## config.mk

```make
export PLATFORM = asap7
export DESIGN_NAME = seq_detector_param
export DESIGN_NICKNAME = d
export VERILOG_FILES = /design/src/rtl/seq_detector_param.sv
export SDC_FILE = /design/constraint.sdc
export NUM_CORES = 1
export LEC_CHECK = 0
export BUFFER_PORTS_ARGS = -buffer_cell BUFx2_ASAP7_75t_R
export CAP_MARGIN = 20
export CORE_MARGIN = 0.5
export CORE_UTILIZATION = 25
export CORNER = WC
export CTS_CLUSTER_DIAMETER = 25
export DETAILED_ROUTE_END_ITERATION = 7
export GPL_TIMING_DRIVEN = 0
export PLACE_DENSITY = 0.47
export SLEW_MARGIN = 10
export SYNTH_ARGS = -nofsm -noshare
export SYNTH_HDL_FRONTEND = slang
export SYNTH_SLANG_ARGS = --single-unit
export TNS_END_PERCENT = 100
```

## constraint.sdc

```tcl
# times in ps, capacitances in fF
create_clock -name clk -period 610 [get_ports clk]
set_input_delay 91.5 -clock clk [delete_from_list [all_inputs] [get_ports clk]]
set_output_delay 91.5 -clock clk [all_outputs]
set_load 2 [all_outputs]
```

## src/rtl/seq_detector_param.sv

```systemverilog
// Parametrised serial pattern detector: runtime-loadable pattern, overlap control,
// Mealy and registered Moore match outputs, and a saturating hit counter.
module seq_detector_param #(
  parameter int PAT_W = 4,
  parameter int CNT_W = 8
) (
  input  logic             clk,
  input  logic             rst,
  input  logic             in_valid,
  input  logic             in_bit,
  input  logic             cfg_load,
  input  logic [PAT_W-1:0] cfg_pattern,
  input  logic             cfg_overlap,
  input  logic             clr_cnt,
  output logic             out_bit,
  output logic             match_q,
  output logic [CNT_W-1:0] hit_cnt,
  output logic             cnt_sat
);

  localparam int FILL_W = (PAT_W > 2) ? $clog2(PAT_W) : 1;
  localparam logic [FILL_W-1:0] FILL_LAST = FILL_W'(PAT_W - 1);

  localparam logic [1:0] ST_EMPTY   = 2'd0;
  localparam logic [1:0] ST_FILLING = 2'd1;
  localparam logic [1:0] ST_ARMED   = 2'd2;

  // Only the newest PAT_W-1 bits need storing; the incoming bit completes the window.
  logic [PAT_W-2:0] hist_q, hist_d;
  logic [FILL_W-1:0] fill_q, fill_d;
  logic [PAT_W-1:0] pat_q, pat_d;
  logic             ovl_q, ovl_d;
  logic [CNT_W-1:0] cnt_q, cnt_d;
  logic             match_d;

  logic [1:0]       state;
  logic [PAT_W-1:0] window;
  logic             hit;

  always_comb begin
    // NOTE: every combinationally assigned signal gets a default first so no latch is inferred.
    state   = ST_FILLING;
    window  = {hist_q, in_bit};
    hit     = 1'b0;
    hist_d  = hist_q;
    fill_d  = fill_q;
    pat_d   = pat_q;
    ovl_d   = ovl_q;
    cnt_d   = cnt_q;

    if (fill_q == '0) begin
      state = ST_EMPTY;
    end else if (fill_q == FILL_LAST) begin
      state = ST_ARMED;
    end

    hit = in_valid && !cfg_load && (state == ST_ARMED) && (window == pat_q);

    if (cfg_load) begin
      // A reconfiguration drops any bit presented in the same cycle.
      pat_d  = cfg_pattern;
      ovl_d  = cfg_overlap;
      hist_d = '0;
      fill_d = '0;
    end else if (in_valid) begin
      hist_d = window[PAT_W-2:0];
      case (state)
        ST_ARMED: begin
          if (hit && !ovl_q) begin
            fill_d = '0;
          end
        end
        default: fill_d = fill_q + FILL_W'(1);
      endcase
    end

    if (clr_cnt) begin
      cnt_d = '0;
    end else if (hit && !(&cnt_q)) begin
      cnt_d = cnt_q + CNT_W'(1);
    end

    match_d = hit;
  end

  // NOTE: sequential state uses non-blocking assignments so all flops update together.
  always_ff @(posedge clk or negedge rst) begin
    if (!rst) begin
      hist_q  <= '0;
      fill_q  <= '0;
      pat_q   <= '0;
      ovl_q   <= 1'b1;
      cnt_q   <= '0;
      match_q <= 1'b0;
    end else begin
      hist_q  <= hist_d;
      fill_q  <= fill_d;
      pat_q   <= pat_d;
      ovl_q   <= ovl_d;
      cnt_q   <= cnt_d;
      match_q <= match_d;
    end
  end

  assign out_bit = hit;
  assign hit_cnt = cnt_q;
  assign cnt_sat = &cnt_q;

endmodule
```

Yosys cells after proc, flatten, opt, wreduce, memory -nomap -nowiden

Index checks and enable logic that the tools add are counted.

Register bits: 19
Input port bits: 11
Output and inout port bits: 11
Word-level logic and storage cells: 35

Add/sub/neg operators: 2
Eq/ne operators: 4
Muxes and demuxes: 10
Reductions and logical operators: 13

Operators by type and width:

| cell                  | number |
|---|---|
| $mux W8               | 2 |
| $mux W2               | 6 |
| $add A8 B1 Y8 const B | 1 |
| $reduce_and A8 Y1     | 1 |
| $mux W3               | 2 |
| $logic_and A1 B1 Y1   | 5 |
| $eq A2 B2 Y1 const B  | 2 |
| $eq A4 B4 Y1          | 1 |
| $reduce_bool A2 Y1    | 2 |
| $logic_not A1 Y1      | 3 |
| $ne A3 B2 Y1 const B  | 1 |
| $add A2 B1 Y2 const B | 1 |
| $logic_not A2 Y1      | 1 |
| $reduce_and A2 Y1     | 1 |

Depth between registers and ports, before layout

Depth after elaboration: 11
Gate-level depth with buffers: 7
Depth with buffers taken out: 6

Least setup slack after synthesis

Ideal clock, no wire load.

Path kind: register to register
Start point: register cnt_q[5] (netlist: hit_cnt[5])
End point: register cnt_q[6] (netlist: hit_cnt[6])
Setup time: 32.5 ps
Data arrival time: 398.1 ps
Required time: 577.5 ps
Path slack: 179.5 ps
Stages on the path, launching flop included: 7
Path buffers: 1
Period minus slack after synthesis: 430.5 ps
Cells stage by stage: DFFASRHQNx1 OR5x1 OA211x2 NAND2x1 OR3x1 OA211x2 BUFx6f

Cells in the longest elaborated chain, start to end: 4
Elaborated cells on any way between the ends: 7
Classes of those cells: 1 x add/sub; 2 x mux; 4 x reduce/logical

Ends and longest elaborated chain:

| what                                                  | RTL line | source |
|---|---|---|
| start: declaration                                    | 33       | `logic [CNT_W-1:0] cnt_q, cnt_d;` |
| start signal: assignment                              | 100      | `cnt_q <= cnt_d;` |
| branches (longest 4 deep; another with $add A8 B1 Y8) | n/a      |  |

Several ways; the timed one is not identified. The select of a mux whose other input is x is not followed.
A chain may end at the register's enable or synchronous reset.

Worst setup path after layout

Start point: register hist_q[0]
End point: output out_bit

Cells in the longest elaborated chain, start to end: 2

Ends and longest elaborated chain:

| what                     | RTL line | source |
|---|---|---|
| start: declaration       | 29       | `logic [PAT_W-2:0] hist_q, hist_d;` |
| start signal: assignment | 96       | `hist_q <= hist_d;` |
| $eq A4 B4 Y1             | 57       | `hit = in_valid && !cfg_load && (state == ST_ARMED) && (window == pat_q);` |
| $logic_and A1 B1 Y1      | 57       |  |
| end: declaration         | 15       | `output logic out_bit,` |

No other way between the ends.

==> metrics.md <==
| Metric | Value |
|---|---|
| Post-DP HPWL | `189 µm` |
| Synth cell types | `24` |
| DRC | `0` |
| Diodes inserted | `0` |
| Total GRT Usage | `4.43%` |
| Design Power | `43.0 µW` |
| Via Count | `977` |
| Area growth, synth to finish | `28.7%` |
| Final Non-Filler Cells | `201` |
| Number of buffers created by CTS | `3` |
| Post-CTS Setup Bufs | `0` |
| CP max FO | `5` |
| Min cycle time layout | `493 ps` |
| Leakage | `0.198 µW` |
| Setup TNS | `0 ps` |
| TritonCTS clock tree | `done` |
| Post-cts resize count | `0` |
| Slew @ Worst Pin | `133 ps` |
| Die ar. | `75.4 µm²` |
| PortBufs | `21` |
| MaxCap Viol Count | `0` |
| Total routed wirelength | `246 µm` |
| Synth Warn # | `1` |
| Fmax | `2030 MHz` |
| Footprint of the multi-input gates | `5.92 µm²` |
| Core area | `57.6 µm²` |
| H-tree depth | `1` |
| Synthesized cell area | `14.8 µm²` |
| Fillers | `294` |
| CP arrival | `402 ps` |
| Largest net degree at the start of global routing | `20` |
| Power per standard cell area | `2260 nW/µm²` |
| Hold Slack | `29.9 ps` |
| Top Ports | `22` |
| Overflow after GRT | `0` |
| Clock Root Buffer | `BUFx2` |
| Crit share post-route | `80.9%` |
| Yosys reg bits | `19` |
| DRT Pass-1 Iters | `2` |
| First-pass GRT wire length | `425 µm` |
| Clock latency on the worst-skew pair | `68 ps` |
| Rel. slew slack | `58.5%` |
| Die extent in x | `8.69 µm` |
| CTS Sinks | `19` |
| M3 WL | `118 µm` |
| Per-cell routed wire length | `1.22 µm` |
| Vias per inst | `4.86` |
| Startpoint types | `flop` |
| Most frequent cells in the layout | `BUFx2, DFFASRHQNx1, TIEHIx1, INVx1` |
| Crit path kind | `reg2out` |
| M2 wire length | `104 µm` |
| Die Span Y | `8.69 µm` |
| Max Clock Skew | `5.41 ps` |
| Placer Congestion | `0.493` |
| Final Max Slew Viols | `0` |
| WP data required | `519 ps` |
| Initial core utilization | `25.7%` |
| M4 wire len | `18 µm` |
| Mapped Cells | `102` |
| Final setup fails | `0` |
| Final nets | `157` |
| Outcome | `finished, final reports clean` |
| Number of global-route vias before repair | `958` |
| Bufs on Longest Clock Path | `2` |
| Rows | `28` |
| Register area | `7.20 µm²` |
| Sequential area share after synthesis | `48.8%` |
| Most common cell after layout, fill and taps aside | `BUFx2` |
| RSZ-0062 raised after global routing | `no` |
| 1st-iter DRT viols | `18` |
| Min-Delay Path Class | `in2reg` |
| Placed cells | `197` |
| Crit. End Element | `primary output` |
| Mapped Avg Cell Area | `0.145 µm²` |
| CTS Hold Bufs | `0` |
| Post-route ant nets | `0` |
| Share of cells above drive strength 1 | `38.6%` |
| Endpoints failing hold | `0` |
| Worst-path clk slew | `51 ps` |
| Peak supply drop | `0.667 mV` |
[where the power goes]
part | total [µW] | leakage (µW) | switching [µW] | internal, µW
sequential | 20.9 | 0.0387 | 1.06 | 19.8
combinational | 7.99 | 0.155 | 3.74 | 4.10
clock | 14.1 | 0.00377 | 8.85 | 5.20
total | 43.0 | 0.198 | 13.6 | 29.1
[routing by layer]
metal	share of wire [%]	vias to the layer above	GRT usage (%)
M6	0	0	0
M3	48	41	8.64
M2	42	533	9.97
M1	-	393	-
M4	7.3	10	2.17
M7	0	-	0
M5	1.6	0	0.849
[stage by stage]
step	setup WS [ps]	instance area [µm²]	util, %
5_1_grt	96.8	19.0	33.0
3_3_place_gp	155	18.7	32.5
4_1_cts	109	19.0	33.0
6_report	117	19.0	33.0
2_1_floorplan	179	15.6	-
3_5_place_dp	157	18.7	32.5
[cell usage after synthesis]
master        n  area, µm²
OR5x1         1      0.117
BUFx6f        3      0.437
OAI21x1       2      0.233
INVx2         1     0.0583
AND5x1        1      0.117
TIEHIx1       1     0.0437
DFFASRHQNx1  19       7.20
NAND2x1       7      0.612
AO21x1        9      0.787
AND2x2        4      0.350
AND3x1        1     0.0875
BUFx2         5      0.365
INVx1        15      0.656
OA21x2        2      0.204
OA211x2       9       1.05
XOR2x2        1      0.160
AOI21x1       2      0.233
OR4x1         1      0.102
NOR2x1        8      0.700
XNOR2x2       4      0.642
BUFx3         1     0.0875
OR2x2         1     0.0875
AOI211x1      1      0.175
OR3x1         3      0.262
[area by class of cell]
type / instances / area share (%)
tie cells: 19 / 4.37
inverters: 16 / 3.76
clock buffers: 4 / 1.53
flip-flops and latches: 19 / 37.9
well taps: 56 / 8.59
repair buffers: 21 / 8.05
multi-input cells: 57 / 31.1
plain buffers: 9 / 4.68
[kinds of logic (layout without fill, tap and decap cells)]
group / count (synthesis) / in the layout / share of synthesized area (%)
flip-flops: 19 / 19 / 48.8
buffers and inverters: 25 / 50 / 10.9
XOR/XNOR: 5 / 5 / 5.43
AND/OR/NAND/NOR: 27 / 27 / 16.5
other: 1 / 19 / 0.296
AO/OA/AOI/OAI: 25 / 25 / 18.2
[worst max-delay path, stage by stage, from the launching register on]
cell and delay (ps):
DFFASRHQNx1 118, XNOR2x2 53, AND5x1 73, NAND2x1 27
INVx2 25, BUFx2 37
[final timing paths]
path	start	to	slack [ps]	cells past startpoint
worst min register to register	hit_cnt[7]$_DFFE_PN0P_	hit_cnt[7]$_DFFE_PN0P_	91	1
worst min-delay path	clr_cnt	hit_cnt[7]$_DFFE_PN0P_	30	2
worst max-delay path	hist_q[0]$_DFFE_PN0P_	out_bit	117	5
worst max register to register	hit_cnt[5]$_DFFE_PN0P_	hit_cnt[6]$_DFFE_PN0P_	151	6
min in group asynchronous	rst	hit_cnt[2]$_DFFE_PN0P_	30	1
max in group asynchronous	rst	ovl_q$_DFFE_PN1P_	505	1
[registers in the layout, indices dropped and copies added, names as in the netlist]
| name | cells |
|---|---|
| hit_cnt | 8 |
| pat_q | 4 |
| hist_q | 3 |
| fill_q | 2 |
| match_q | 1 |
| ovl_q | 1 |
(Power assumes the default switching activity.)
